## src/rtl/xor_nor_pkg.sv

```systemverilog
// Shared types for the bit-serial XOR scheduler.
// Holds the FSM state encoding and the default operand width.
package xor_nor_pkg;

  localparam int DEFAULT_WIDTH = 8;

  typedef enum logic [1:0] {
    IDLE,
    COMPUTE,
    RESPOND
  } state_t;

endpackage

```

## src/rtl/nor_xor_bit.sv

```systemverilog
// One-bit XOR assembled from five 2-input NOR gates.
// Shared by both requesters through the scheduler.
module nor_xor_bit (
  input  logic a,
  input  logic b,
  output logic y
);

  logic n1;
  logic n2;
  logic n3;
  logic n4;

  assign n1 = ~(a | b);
  assign n2 = ~(a | n1);
  assign n3 = ~(b | n1);
  // n4 is XNOR; the last NOR acts as an inverter
  assign n4 = ~(n2 | n3);
  assign y  = ~(n4 | n4);

endmodule

```

## src/rtl/xor_nor_scheduler.sv

```systemverilog
// Two-requester round-robin scheduler feeding one bit-serial
// NOR-built XOR cell; one transaction in flight at a time.
import xor_nor_pkg::*;

module xor_nor_scheduler #(
  parameter int WIDTH = DEFAULT_WIDTH
) (
  input  logic             clk,
  input  logic             rst,
  input  logic             req0_valid,
  input  logic [WIDTH-1:0] req0_a,
  input  logic [WIDTH-1:0] req0_b,
  output logic             req0_ready,
  input  logic             req1_valid,
  input  logic [WIDTH-1:0] req1_a,
  input  logic [WIDTH-1:0] req1_b,
  output logic             req1_ready,
  output logic             rsp_valid,
  input  logic             rsp_ready,
  output logic [WIDTH-1:0] rsp_y,
  output logic             rsp_parity,
  output logic             rsp_id,
  output logic             busy
);

  localparam int CW = $clog2(WIDTH);

  state_t           state;
  state_t           state_n;
  logic [WIDTH-1:0] a_q;
  logic [WIDTH-1:0] b_q;
  logic [WIDTH-1:0] y_q;
  logic [WIDTH-1:0] y_n;
  logic [CW-1:0]    cnt;
  logic             par_q;
  logic             par_n;
  logic             id_q;
  logic             rr_last;
  logic             cell_a;
  logic             cell_b;
  logic             cell_y;
  logic             last_bit;
  logic             accept;

  assign cell_a   = a_q[cnt];
  assign cell_b   = b_q[cnt];
  assign last_bit = (cnt == CW'(WIDTH - 1));
  assign accept   = req0_ready | req1_ready;
  assign busy     = (state != IDLE);

  nor_xor_bit u_cell (
    .a (cell_a),
    .b (cell_b),
    .y (cell_y)
  );

  always_comb begin
    y_n        = y_q;
    y_n[cnt]   = cell_y;
    par_n      = par_q ^ cell_y;
    state_n    = state;
    req0_ready = 1'b0;
    req1_ready = 1'b0;
    unique case (state)
      IDLE: begin
        // rr_last holds the id served last; favour the other one
        req0_ready = req0_valid & (~req1_valid | rr_last);
        req1_ready = req1_valid & (~req0_valid | ~rr_last);
        if (req0_ready | req1_ready)
          state_n = COMPUTE;
      end
      COMPUTE: begin
        if (last_bit)
          state_n = RESPOND;
      end
      RESPOND: begin
        if (rsp_ready)
          state_n = IDLE;
      end
      default: state_n = IDLE;
    endcase
  end

  always_ff @(posedge clk) begin
    if (rst) begin
      state      <= IDLE;
      cnt        <= '0;
      a_q        <= '0;
      b_q        <= '0;
      y_q        <= '0;
      par_q      <= 1'b0;
      id_q       <= 1'b0;
      rr_last    <= 1'b1;
      rsp_valid  <= 1'b0;
      rsp_y      <= '0;
      rsp_parity <= 1'b0;
      rsp_id     <= 1'b0;
    end else begin
      state <= state_n;
      unique case (state)
        IDLE: begin
          if (accept) begin
            a_q   <= req1_ready ? req1_a : req0_a;
            b_q   <= req1_ready ? req1_b : req0_b;
            id_q  <= req1_ready;
            cnt   <= '0;
            par_q <= 1'b0;
            y_q   <= '0;
          end
        end
        COMPUTE: begin
          y_q   <= y_n;
          par_q <= par_n;
          if (last_bit) begin
            rsp_valid  <= 1'b1;
            rsp_y      <= y_n;
            rsp_parity <= par_n;
            rsp_id     <= id_q;
          end else begin
            cnt <= cnt + CW'(1);
          end
        end
        RESPOND: begin
          if (rsp_ready) begin
            rsp_valid <= 1'b0;
            rr_last   <= rsp_id;
          end
        end
        default: ;
      endcase
    end
  end

endmodule

```

## config.mk

```make
export PLATFORM = asap7
export DESIGN_NAME = xor_nor_scheduler
export DESIGN_NICKNAME = d
export VERILOG_FILES = /design/src/rtl/xor_nor_pkg.sv /design/src/rtl/nor_xor_bit.sv /design/src/rtl/xor_nor_scheduler.sv
export SDC_FILE = /design/constraint.sdc
export NUM_CORES = 1
export LEC_CHECK = 0
export ABC_AREA = 0
export BUFFER_PORTS_ARGS = -buffer_cell BUFx2_ASAP7_75t_R
export CELL_PAD_IN_SITES_DETAIL_PLACEMENT = 1
export CELL_PAD_IN_SITES_GLOBAL_PLACEMENT = 2
export CORE_UTILIZATION = 32
export CORNER = WC
export DETAILED_ROUTE_END_ITERATION = 16
export GPL_TIMING_DRIVEN = 1
export PLACE_DENSITY = 0.77
export SYNTH_ARGS = -nofsm -noshare
export SYNTH_HDL_FRONTEND = slang
export SYNTH_SLANG_ARGS = --single-unit
```

## constraint.sdc

```tcl
# times in ps, capacitances in fF
create_clock -name clk -period 420 [get_ports clk]
set_input_delay 105 -clock clk [delete_from_list [all_inputs] [get_ports clk]]
set_output_delay 105 -clock clk [all_outputs]
set_load 10 [all_outputs]
```

======== Word-level counts from Yosys, hierarchy flattened ========
Index checks and enable logic that the tools add are counted.
operators by class
  add/sub/neg operators ................... 1
  multiply operators ...................... 0
  divide/modulo/power cells ............... 0
  $lt $le $gt $ge ......................... 2
  equality and inequality tests ........... 8
  shift operators ......................... 0
  muxes and demuxes ....................... 25
  bitwise operators ....................... 17
  reduce and logical (&&, ||, !) cells .... 12
operators by type and width
  cell                   number
  $mux W8                3
  $pmux W8 S2            1
  $ne A2 B2 Y1 const B   5
  $reduce_and A3 Y1      3
  $bwmux W8              1
  $mux W1                8
  $or A1 B1 Y1           8
  $reduce_and A2 Y1      4
  $bmux W1 S3            2
  $mux W2                3
  $mux W3                2
  $not A1 Y1             6
  $pmux W2 S3            1
  $pmux W3 S2            1
  $reduce_bool A2 Y1     3
  $lt A3 B4 Y1 const B   1
  $pmux W1 S2            2
  $add A3 B1 Y3 const B  1
  $demux W1 S3           1
  $eq A3 B3 Y1 const B   1
  $ge A3 B1 Y1 const B   1
  $and A1 B1 Y1          2
  $eq A2 B1 Y1 const B   1
  $eq A2 B2 Y1 const B   1
  other kinds (3)        3
word-level totals
  flip-flop bits (word level) ............. 43
  bits in latches ......................... 0
  bits in writable memories ............... 0
  ROM bits ................................ 0
  input port bits ......................... 37
  memories kept ........................... 0

======== Logic depth before layout (Yosys ltp) ========
Gate-level depths: netlist of the first run.
  depth after elaboration ................. 9
  depth in mapped cells ................... 9

======== Modules after synthesis ========
From an unflattened synthesis of the first run, not the netlist that was laid out.
unflattened totals
  cell total of the unflattened synthesis .. 277
  area, all modules ....................... 34.438 µm²
by module, submodules not included
  module             instances  cells each  area each (µm²)  seq. area each (µm²)
  xor_nor_scheduler  1          276         34.263           12.247
  nor_xor_bit        1          1           0.175            0.000

======== Worst setup path after synthesis of the first run ========
OpenSTA, ideal clock, no wires.
  kind .................................... register to output
  start point ............................. register state[1]
  end point ............................... output req1_ready
  data arrival time ....................... 350.6 ps
  slack ................................... -35.6 ps
  cell stages (with the launch flop) ...... 7
  path buffers ............................ 2
  cell sequence ........................... DFFHQNx1 -> BUFx3 -> AND2x2 -> OA21x2 -> NAND2x1 -> BUFx3 -> INVx1
between the ends
  longest elaborated chain between the ends .. 2
ends and longest elaborated chain
  element                 RTL line                 source
  from (decl)             xor_nor_scheduler.sv:28  state_t state;
  from (signal assigned)  xor_nor_scheduler.sv:99  state <= state_n;
  $logic_not A2 Y1        xor_nor_scheduler.sv:64  unique case (state)
  $mux W1                 xor_nor_scheduler.sv:64
  to (decl)               xor_nor_scheduler.sv:17  output logic req1_ready,
No other way between the ends.

======== Worst setup path after layout of the first run ========
  start point ............................. register cnt[0]
  end point ............................... register y_q[0]
between the ends
  longest elaborated chain between the ends .. 9
ends and longest elaborated chain
  element                                 RTL line                                          source
  from (decl)                             xor_nor_scheduler.sv:34                           logic [CW-1:0] cnt;
  from (signal assigned)                  xor_nor_scheduler.sv:120                          cnt <= cnt + CW'(1);
  $bmux W1 S3, on equally long branches   xor_nor_scheduler.sv:45, xor_nor_scheduler.sv:46
  $mux W1, on equally long branches       xor_nor_scheduler.sv:45, xor_nor_scheduler.sv:46
  $or A1 B1 Y1                            nor_xor_bit.sv:14                                 assign n1 = ~(a | b);
  $not A1 Y1                              nor_xor_bit.sv:14
  $or A1 B1 Y1, on equally long branches  nor_xor_bit.sv:15, nor_xor_bit.sv:16
  $not A1 Y1, on equally long branches    nor_xor_bit.sv:15, nor_xor_bit.sv:16
  $or A1 B1 Y1                            nor_xor_bit.sv:18                                 assign n4 = ~(n2 | n3);
  $bwmux W8 *                             xor_nor_scheduler.sv:59                           y_n[cnt] = cell_y;
  $pmux W8 S2 *                           xor_nor_scheduler.sv:100                          unique case (state)
  to (signal assigned)                    xor_nor_scheduler.sv:112                          y_q <= y_n;
  to (decl)                               xor_nor_scheduler.sv:32                           logic [WIDTH-1:0] y_q;
Mark *: on every way between the ends. The rest lies on a longest branch, timed or not. The select of a mux whose other input is x is not followed.
A chain may end at the register's enable or synchronous reset.

==> metrics.md, run 1 <==
| Metric | Value |
|---|---|
| Status | `finished, violations left` |
| Failing checks | `setup timing` |
| Endpoints failing setup | `18` |
| Final Hold Fails | `0` |
| Critical Path RT | `484 ps` |
| Starting Density | `0.329` |
| DRT Wirelength | `709 um` |
| Clock net sink count | `42` |
| Data arrival time of the worst path | `542 ps` |
| Filler cells | `670` |
| Die area | `156 um2` |
| DRT iter0 DRCs | `97` |
| Yosys warns | `1` |
| Post-Syn Area | `35.2 um2` |
| Pre-CTS WS | `-54.3 ps` |
| CTS tree | `built` |
| Total power | `0.200 mW` |
| Total CTS buffers | `5` |
| Setup ws final | `-58.4 ps` |
| Slew headroom | `0.715` |
| Total number of vias | `2559` |
| Initial DRT Pass Iterations | `3` |
| Clock Skews | `8.32 ps` |
| Min Tclk post-route | `478 ps` |
| Final Wtd Congestion | `0.544` |
| Routed WL per cell | `1.68 um` |
| Crit-path max FO | `9` |
| Max_cap viols | `0` |
| Number of I/O port buffers | `50` |
| RSZ-0062 raised after global routing | `true` |
| Clock transition at the registers of the reported paths | `59 ps` |
| CP Class | `register to register` |
| CTS H-tree lvls | `2` |
| I/O pin cnt | `51` |
| Final net count | `383` |
| Largest net degree at the start of global routing | `34` |
| Worst setup SP type | `register` |
| Antenna-violating nets left | `0` |
| Slew Limit Fails | `0` |
| Vias/cell | `6.05` |
| Worst Tran Pin Value | `91.2 ps` |
| DIE HEIGHT | `12.5 um` |
| Achievable Freq | `2.09 GHz` |
| Max Buffers Root-to-Sink | `2` |
| Residual DRC | `0` |
| Final period utilization | `1.14` |
| Total Routing Usage GR | `0.0575` |
| HP Class | `primary input to register` |
| Row count | `38` |
| Share of layout cells above drive strength 1 | `0.455` |
| First-pass GRT wire length | `1160 um` |
| Yosys reg bits | `42` |
| Syn Inst Count | `296` |
| Final Hold Slack | `51.3 ps` |
| Placed Cells incl. Taps | `405` |
| Sequential element share of the synthesized area | `0.348` |
| Core Region | `107 um2` |
| Antenna diodes | `0` |
| Clk Latency, worst-skew pair | `84 ps` |
| Leakage | `520 nW` |
| Die X | `12.5 um` |
| PD cells | `4820 nW/um2` |
| Syn_area_per_cell | `0.119 um2` |
| Max VDD drop | `0.00164 V` |
| CP Capture Type | `register` |
| Vias in the first global route | `2632` |
| Root Buffer | `BUFx2` |
| Syn Nets | `333` |
| DP Wirelength | `543 um` |
| Total grt overflow | `0` |
| Count of cell types in the netlist | `26` |
| Syn-to-layout area delta | `17.9%` |
| Filler-free cell count of the finished design | `423` |
kinds of logic after synthesis:
logic type                Yosys count  share of synthesized area
AOI/OAI and AO/OA                  78                      0.238
xor gates and xnor gates            2                    0.00993
buffers and inverters              77                      0.147
DFF                                42                      0.348
and+or+nand+nor                    97                      0.258
synth_stat cells:
library cell   n  area [um2]
OR4x1          1       0.102
AOI21x1        2       0.233
NAND2x1       26        2.27
AOI211x1       2       0.350
NOR2x1         7       0.612
AND2x4         6       0.875
BUFx2         36        2.62
INVx1         29        1.27
AND2x2        10       0.875
AOI22x1        1       0.146
OA211x2       27        3.15
AO32x1         4       0.467
OA21x2         8       0.816
OR3x1         17        1.49
OR5x1          2       0.233
DFFHQNx1      42        12.2
BUFx3          8       0.700
BUFx6f         4       0.583
AO21x1        28        2.45
OA22x2         2       0.292
AND5x1         1       0.117
OAI21x1        4       0.467
NAND3x1        2       0.321
AND3x1        25        2.19
XNOR2x1        1       0.175
XOR2x1         1       0.175
worst max-delay path, stage by stage (launching register included):
cell	delay, ps
DFFHQNx1	108
BUFx6f	44
AND2x4	29
AO21x1	32
OR3x1	51
NAND3x1	27
XNOR2x1	53
BUFx3	46
AO32x1	38
AND2x4	29
placed cells by master (no fill, tap or decap), drive strengths merged:
cell    instances
AO21           28
OAI21           4
BUF            98
OA22            2
OA21            8
OR4             1
DFFHQN         42
NOR2            7
AND5            1
XOR2            1
AOI21           2
AND3           25
NAND2          26
XNOR2           1
OA211          27
INV            30
AOI22           1
AOI211          2
OR3            17
NAND3           2
OR5             2
AO32            4
AND2           16
what timing repair did:
item,CTS,global route
pin swaps,5,5
setup endpoints to repair,13,16
resized for setup,9,6
hold buffers,0,0
setup buffers,4,6
path summary, 6_finish.rpt:
| path | from | to | slack, ps | depth (start not counted) |
|---|---|---|---|---|
| worst max register to register | cnt[0]$_SDFFE_PP0P_ | y_q[0]$_SDFFE_PP0P_ | -58 | 9 |
| worst min-delay path | rst | id_q$_SDFFE_PP0P_ | 51 | 2 |
| worst max-delay path | cnt[0]$_SDFFE_PP0P_ | y_q[0]$_SDFFE_PP0P_ | -58 | 9 |
| worst min register to register | id_q$_SDFFE_PP0P_ | id_q$_SDFFE_PP0P_ | 93 | 1 |
power breakdown:
part           leakage, nW  switching [mW]  internal [mW]
Sequential             113         0.00313         0.0983
Clock                 7.66          0.0300         0.0140
Combinational          400          0.0246         0.0298
Total                  520          0.0577          0.142
sequential cells by signal, indices dropped and copies added, names as in the netlist:
register / cells
a_q: 8
b_q: 8
rsp_y: 8
y_q: 7
cnt: 3
state: 2
id_q: 1
par_q: 1
rr_last: 1
rsp_id: 1
rsp_parity: 1
rsp_valid: 1
through the flow:
stage | utilization | cell area (um2) | setup TNS [ps]
floorplan | - | 35.3 | -43.5
global placement | 0.372 | 39.8 | -240
detailed placement | 0.372 | 39.8 | -321
CTS | 0.383 | 40.9 | -414
global route | 0.388 | 41.5 | -777
finish | 0.388 | 41.5 | -597
routing by layer:
layer | vias up | track usage | routed length (um)
M1 | 1080 | - | -
M6 | 0 | 0 | 0
M2 | 1346 | 0.124 | 281
M3 | 96 | 0.116 | 353
M4 | 37 | 0.0196 | 45
M5 | 0 | 0.0198 | 29
M7 | - | 0 | 0
final cells by class:
class	count	area [um2]	share of cell area
multi-input cells	177	18.0	0.433
clock inverters	1	0.0729	0.00176
clock buffers	7	0.510	0.0123
repair buffers	91	7.17	0.173
well taps	76	2.22	0.0534
inverters	29	1.33	0.0319
flip-flops and latches	42	12.2	0.295
(Power assumes the default switching activity.)
==> run 2, diff against run 1 <==
--- a/config.mk
+++ b/config.mk
@@ -5,7 +5,6 @@
 export SDC_FILE = /design/constraint.sdc
 export NUM_CORES = 1
 export LEC_CHECK = 0
-export ABC_AREA = 0
 export BUFFER_PORTS_ARGS = -buffer_cell BUFx2_ASAP7_75t_R
 export CELL_PAD_IN_SITES_DETAIL_PLACEMENT = 1
 export CELL_PAD_IN_SITES_GLOBAL_PLACEMENT = 2
@@ -13,7 +12,7 @@
 export CORNER = WC
 export DETAILED_ROUTE_END_ITERATION = 16
 export GPL_TIMING_DRIVEN = 1
-export PLACE_DENSITY = 0.77
+export PLACE_DENSITY = 0.87
 export SYNTH_ARGS = -nofsm -noshare
 export SYNTH_HDL_FRONTEND = slang
 export SYNTH_SLANG_ARGS = --single-unit
==> metrics.md, run 2 (synthesis gave the netlist of run 1 again) <==
| Metric | Value |
|---|---|
| DRT Wirelength | `672 um` |
| Antenna-violating nets left | `0` |
| DRT iter0 DRCs | `89` |
| Row count | `38` |
| Vias/cell | `6.03` |
| Setup ws final | `-43.5 ps` |
| Internal Power | `0.141 mW` |
| HP Class | `primary input to register` |
| Max VDD drop | `0.00169 V` |
| Starting Density | `0.329` |
| Failing checks | `setup timing` |
| Clock net sink count | `42` |
| RSZ-0062 raised after global routing | `true` |
| Share of layout cells above drive strength 1 | `0.442` |
| R2r endpoint | `y_q[4]$_SDFFE_PP0P_` |
| Most frequent cells in the layout | `BUFx2 (81), DFFHQNx1 (42), AO21x1 (28), INVx1 (27), OA211x2 (27)` |
| Max_cap viols | `0` |
| Status | `finished, violations left` |
| Total grt overflow | `0` |
| Filler cells | `687` |
| Multi-input gate area in the final layout | `17.9 um2` |
| CTS hold repair buffers | `0` |
| Critical Path RT | `485 ps` |
| Flop pwr share | `0.508` |
| Root Buffer | `BUFx2` |
| Total Routing Usage GR | `0.0558` |
| Leakage | `504 nW` |
| R2R Path Start | `cnt[0]$_SDFFE_PP0P_` |
| Hold Crit Depth | `2` |
| Sw Share | `0.291` |
| CTS H-tree lvls | `2` |
| Total area of sequential cells | `12.2 um2` |
| PD cells | `4880 nW/um2` |
| Worst setup SP type | `register` |
| Min Tclk post-route | `463 ps` |
| CP Class | `register to register` |
| CP Capture Type | `register` |
| Residual DRC | `0` |
| Largest regs | `a_q x8, b_q x8, rsp_y x8` |
| Design Area, Final | `40.9 um2` |
| Die X | `12.5 um` |
| Post-layout util | `0.383` |
| Comb pwr share | `0.264` |
| DP Wirelength | `515 um` |
| M3 routed WL | `314 um` |
| Endpoints failing setup | `11` |
| Initial DRT Pass Iterations | `4` |
| Routed WL per cell | `1.61 um` |
| Antenna diodes | `0` |
| Max Buffers Root-to-Sink | `2` |
| WL M2 | `273 um` |
| Placement Cell Area | `39.6 um2` |
| I/O pin cnt | `51` |
| Clock transition at the registers of the reported paths | `60 ps` |
| Data arrival time of the worst path | `529 ps` |
| Final period utilization | `1.10` |
| Final Hold Fails | `0` |
| Final net count | `378` |
| R2R Setup Slk | `-43 ps` |
| Psw | `0.0581 mW` |
| M4 wire len | `53 um` |
| Final Wtd Congestion | `0.517` |
| Largest net degree at the start of global routing | `28` |
| Slew Limit Fails | `0` |
| Most common cell after layout, fill and taps aside | `BUFx2` |
| Die area | `156 um2` |
| Crit-path max FO | `8` |
| Filler-free cell count of the finished design | `418` |
| Placed Cells incl. Taps | `404` |
| Slew headroom | `0.625` |
| Final Hold Slack | `49.5 ps` |
| Clock share of power | `0.228` |
| Clock Skews | `8.44 ps` |
| Core Region | `107 um2` |
| Achievable Freq | `2.16 GHz` |
| Pre-CTS WS | `-48.3 ps` |
| Total CTS buffers | `5` |
| End point of the critical path | `y_q[4]$_SDFFE_PP0P_` |
| CTS tree | `built` |
| Vias in the first global route | `2654` |
| Number of I/O port buffers | `50` |
| DIE HEIGHT | `12.5 um` |
| Worst Tran Pin Value | `120 ps` |
| Crit path from | `cnt[0]$_SDFFE_PP0P_` |
| First-pass GRT wire length | `1130 um` |
| Clk Latency, worst-skew pair | `84 ps` |
| Worst Reg-to-Reg Cells | `9` |
| Total number of vias | `2519` |
| Syn-to-layout area delta | `16.2%` |
-- run 2: timing repair --
| action | CTS | global route |
|---|---|---|
| gates resized for setup | 8 | 1 |
| pin swaps | 9 | 4 |
| setup buffers | 5 | 1 |
| endpoints found under the setup margin | 13 | 16 |
| cloned | 0 | 0 |
-- run 2: worst min path at each step --
stage	start	to	slack [ps]
after floorplan	id_q$_SDFFE_PP0P_	id_q$_SDFFE_PP0P_	87
after global placement	id_q$_SDFFE_PP0P_	id_q$_SDFFE_PP0P_	91
after detailed placement	id_q$_SDFFE_PP0P_	id_q$_SDFFE_PP0P_	92
after CTS	rst	y_q[5]$_SDFFE_PP0P_	45
after global routing	rst	y_q[5]$_SDFFE_PP0P_	43
final	rst	id_q$_SDFFE_PP0P_	50
-- run 2: routing by layer --
metal,track usage,part of all wire
M2,0.116,0.41
M3,0.109,0.47
M4,0.0246,0.079
M5,0.0241,0.046
M6,0,0
M7,0,0
-- run 2: final cells by class --
cell class	count	share of cell area
inverters	29	0.0321
repair buffers	86	0.161
clock buffers	6	0.0118
multi-input cells	177	0.438
clock inverters	2	0.00356
flip-flops and latches	42	0.299
well taps	76	0.0542
-- run 2: critical path, cell delays in order (launching register included) --
cell	delay (ps)
DFFHQNx1	103
BUFx6f	41
AND2x4	28
AO21x1	31
OR3x1	50
NAND3x1	26
XNOR2x1	50
BUFx3	45
AO32x1	39
AND2x4	29
-- run 2: stage by stage --
step	total power, mW	setup TNS, ps
after detailed placement	0.154	-232
final	0.200	-352
after global routing	0.207	-513
after CTS	0.201	-348
after floorplan	0.148	-43.5
after global placement	0.154	-190
-- run 2: power groups by stage --
stage          clock, mW  sequential [mW]  combinational, mW
5_1_grt           0.0494            0.102             0.0554
3_3_place_gp           0            0.106             0.0483
4_1_cts           0.0469            0.102             0.0528
2_1_floorplan          0            0.105             0.0432
6_report          0.0457            0.102             0.0527
3_5_place_dp           0            0.106             0.0489
==> run 3, diff against run 2 <==
--- a/config.mk
+++ b/config.mk
@@ -6,13 +6,14 @@
 export NUM_CORES = 1
 export LEC_CHECK = 0
 export BUFFER_PORTS_ARGS = -buffer_cell BUFx2_ASAP7_75t_R
+export CAP_MARGIN = 15
 export CELL_PAD_IN_SITES_DETAIL_PLACEMENT = 1
 export CELL_PAD_IN_SITES_GLOBAL_PLACEMENT = 2
-export CORE_UTILIZATION = 32
+export CORE_UTILIZATION = 25
 export CORNER = WC
 export DETAILED_ROUTE_END_ITERATION = 16
 export GPL_TIMING_DRIVEN = 1
-export PLACE_DENSITY = 0.87
+export PLACE_DENSITY = 0.73
 export SYNTH_ARGS = -nofsm -noshare
 export SYNTH_HDL_FRONTEND = slang
 export SYNTH_SLANG_ARGS = --single-unit
==> metrics.md, run 3 (synthesis gave the netlist of run 1 again) <==
| Metric | Value |
|---|---|
| Routed WL per cell | `1.67 um` |
| Achievable Freq | `2.21 GHz` |
| Final Hold Fails | `0` |
| Filler-free cell count of the finished design | `417` |
| Final period utilization | `1.08` |
| Vias in the first global route | `2598` |
| Syn-to-layout area delta | `16.8%` |
| Critical Path RT | `486 ps` |
| Die X | `13.9 um` |
| CP Class | `register to register` |
| Final net count | `367` |
| Core Region | `137 um2` |
| Flop pwr share | `0.458` |
| Failing checks | `setup timing` |
| HP Class | `primary input to register` |
| Total number of vias | `2429` |
| DIE HEIGHT | `13.9 um` |
| Data arrival time of the worst path | `519 ps` |
| CP Cell Sequence | `BUFx6f -> AND2x4 -> AO21x1 -> OR3x1 -> NAND3x1 -> XNOR2x1 -> BUFx3 -> AO32x1 -> AND2x4` |
| Die area | `192 um2` |
| Antenna-violating nets left | `0` |
| Total area of sequential cells | `12.2 um2` |
| Crit path largest cell delay | `98 ps` |
| Number of I/O port buffers | `50` |
| DRT Wirelength | `697 um` |
| Multi-input gate area in the final layout | `18.0 um2` |
| Comb pwr share | `0.226` |
| Leakage | `511 nW` |
| DRT iter0 DRCs | `54` |
| Placed Cells incl. Taps | `405` |
| Most common cell after layout, fill and taps aside | `BUFx2` |
| Total CTS buffers | `5` |
| Clock transition at the registers of the reported paths | `39 ps` |
| Root Buffer | `BUFx4` |
| Clock Skews | `5.40 ps` |
| Crit-path max FO | `8` |
| CTS H-tree lvls | `2` |
| Setup ws final | `-32.7 ps` |
| Critical Path Most Common Cell | `AND2x4` |
| Sw Share | `0.263` |
| CTS tree | `built` |
| Clk Latency, worst-skew pair | `83 ps` |
| Residual DRC | `0` |
| Endpoints failing setup | `11` |
| Clock share of power | `0.316` |
| Min Tclk post-route | `453 ps` |
| Vias/cell | `5.82` |
| PD cells | `5400 nW/um2` |
| Slew headroom | `0.718` |
| Worst setup SP type | `register` |
| Final Wtd Congestion | `0.539` |
| Worst Tran Pin Value | `90.3 ps` |
| CP Capture Type | `register` |
| DP Wirelength | `541 um` |
| First-pass GRT wire length | `1160 um` |
| I/O pin cnt | `51` |
| Initial DRT Pass Iterations | `3` |
| Antenna diodes | `0` |
| CTS hold repair buffers | `0` |
| Filler cells | `815` |
| Psw | `0.0584 mW` |
| Share of layout cells above drive strength 1 | `0.423` |
| Max Buffers Root-to-Sink | `2` |
| Largest net degree at the start of global routing | `33` |
| Largest regs | `a_q x8, b_q x8, rsp_y x8` |
| Internal Power | `0.163 mW` |
| RSZ-0062 raised after global routing | `true` |
| Row count | `43` |
| Total grt overflow | `0` |
| Slew Limit Fails | `0` |
| Most frequent cells in the layout | `BUFx2 (65), DFFHQNx1 (42), AO21x1 (28), INVx1 (27), OA211x2 (27)` |
| Final Hold Slack | `55.3 ps` |
| Max_cap viols | `0` |
| Max VDD drop | `0.00115 V` |
| Status | `finished, violations left` |
| Total Routing Usage GR | `0.0459` |
| Starting Density | `0.257` |
| Clock net sink count | `42` |
| Critical-path top delay cell | `DFFHQNx1` |
## run 3: cell types whose count changed in the layout (fill, tap and decap cells not counted), sizes merged
cell / previous run / this run
INV: 31 / 30
BUF: 92 / 82
## run 3: final timing paths
kind	start	end	slack (ps)	depth (start not counted)
hold / removal	rst	id_q$_SDFFE_PP0P_	55	2
hold reg to reg	id_q$_SDFFE_PP0P_	id_q$_SDFFE_PP0P_	89	1
setup / recovery	cnt[0]$_SDFFE_PP0P_	y_q[6]$_SDFFE_PP0P_	-33	9
setup reg to reg	cnt[0]$_SDFFE_PP0P_	y_q[6]$_SDFFE_PP0P_	-33	9
## run 3: metrics by stage
stage	area [um2]	util	setup WS (ps)	TNS, ps	power (mW)
6_report	41.2	0.300	-32.7	-205	0.222
2_1_floorplan	35.3	-	-8.11	-43.5	0.148
3_5_place_dp	39.5	0.288	-37.3	-238	0.155
5_1_grt	41.2	0.300	-48.7	-367	0.229
4_1_cts	40.9	0.298	-34.5	-243	0.224
3_3_place_gp	39.5	0.288	-31.1	-181	0.155
## run 3: layout make-up
cell class                 count  share of cell area
multi-input combinational    177               0.437
sequential                    42               0.298
timing repair buffer          75               0.147
tap                           86              0.0609
inverter                      29              0.0315
clock buffer                   7              0.0248
clock inverter                 1             0.00177
## run 3: repair_timing
item	in CTS	in global routing
pin swaps	9	8
setup endpoints to repair	12	14
setup buffers	2	2
resized for setup	6	2
cloned	0	0
## run 3: power groups by stage
stage               clock [mW]  combinational, mW  sequential [mW]
CTS                     0.0719             0.0504            0.102
floorplan                    0             0.0432            0.105
detailed placement           0             0.0494            0.106
finish                  0.0702             0.0504            0.102
global route            0.0740             0.0531            0.102
global placement             0             0.0492            0.106
## run 3: layer usage
metal / part of all wire / routed length (um) / vias up / track usage
M7: 0 / 0 / - / 0
M1: - / - / 1049 / -
M3: 0.45 / 315 / 89 / 0.0863
M2: 0.42 / 296 / 1259 / 0.100
M4: 0.072 / 50 / 32 / 0.0191
M5: 0.050 / 35 / 0 / 0.0203
M6: 0 / 0 / 0 / 0
## run 3: worst max-delay path, delay by kind of cell, from the launching register on
kind,cells,cell delay [ps]
AOI/OAI and AO/OA,2,72
DFF,1,98
xor gates and xnor gates,1,48
and+or+nand+nor,4,133
buffers and inverters,2,83
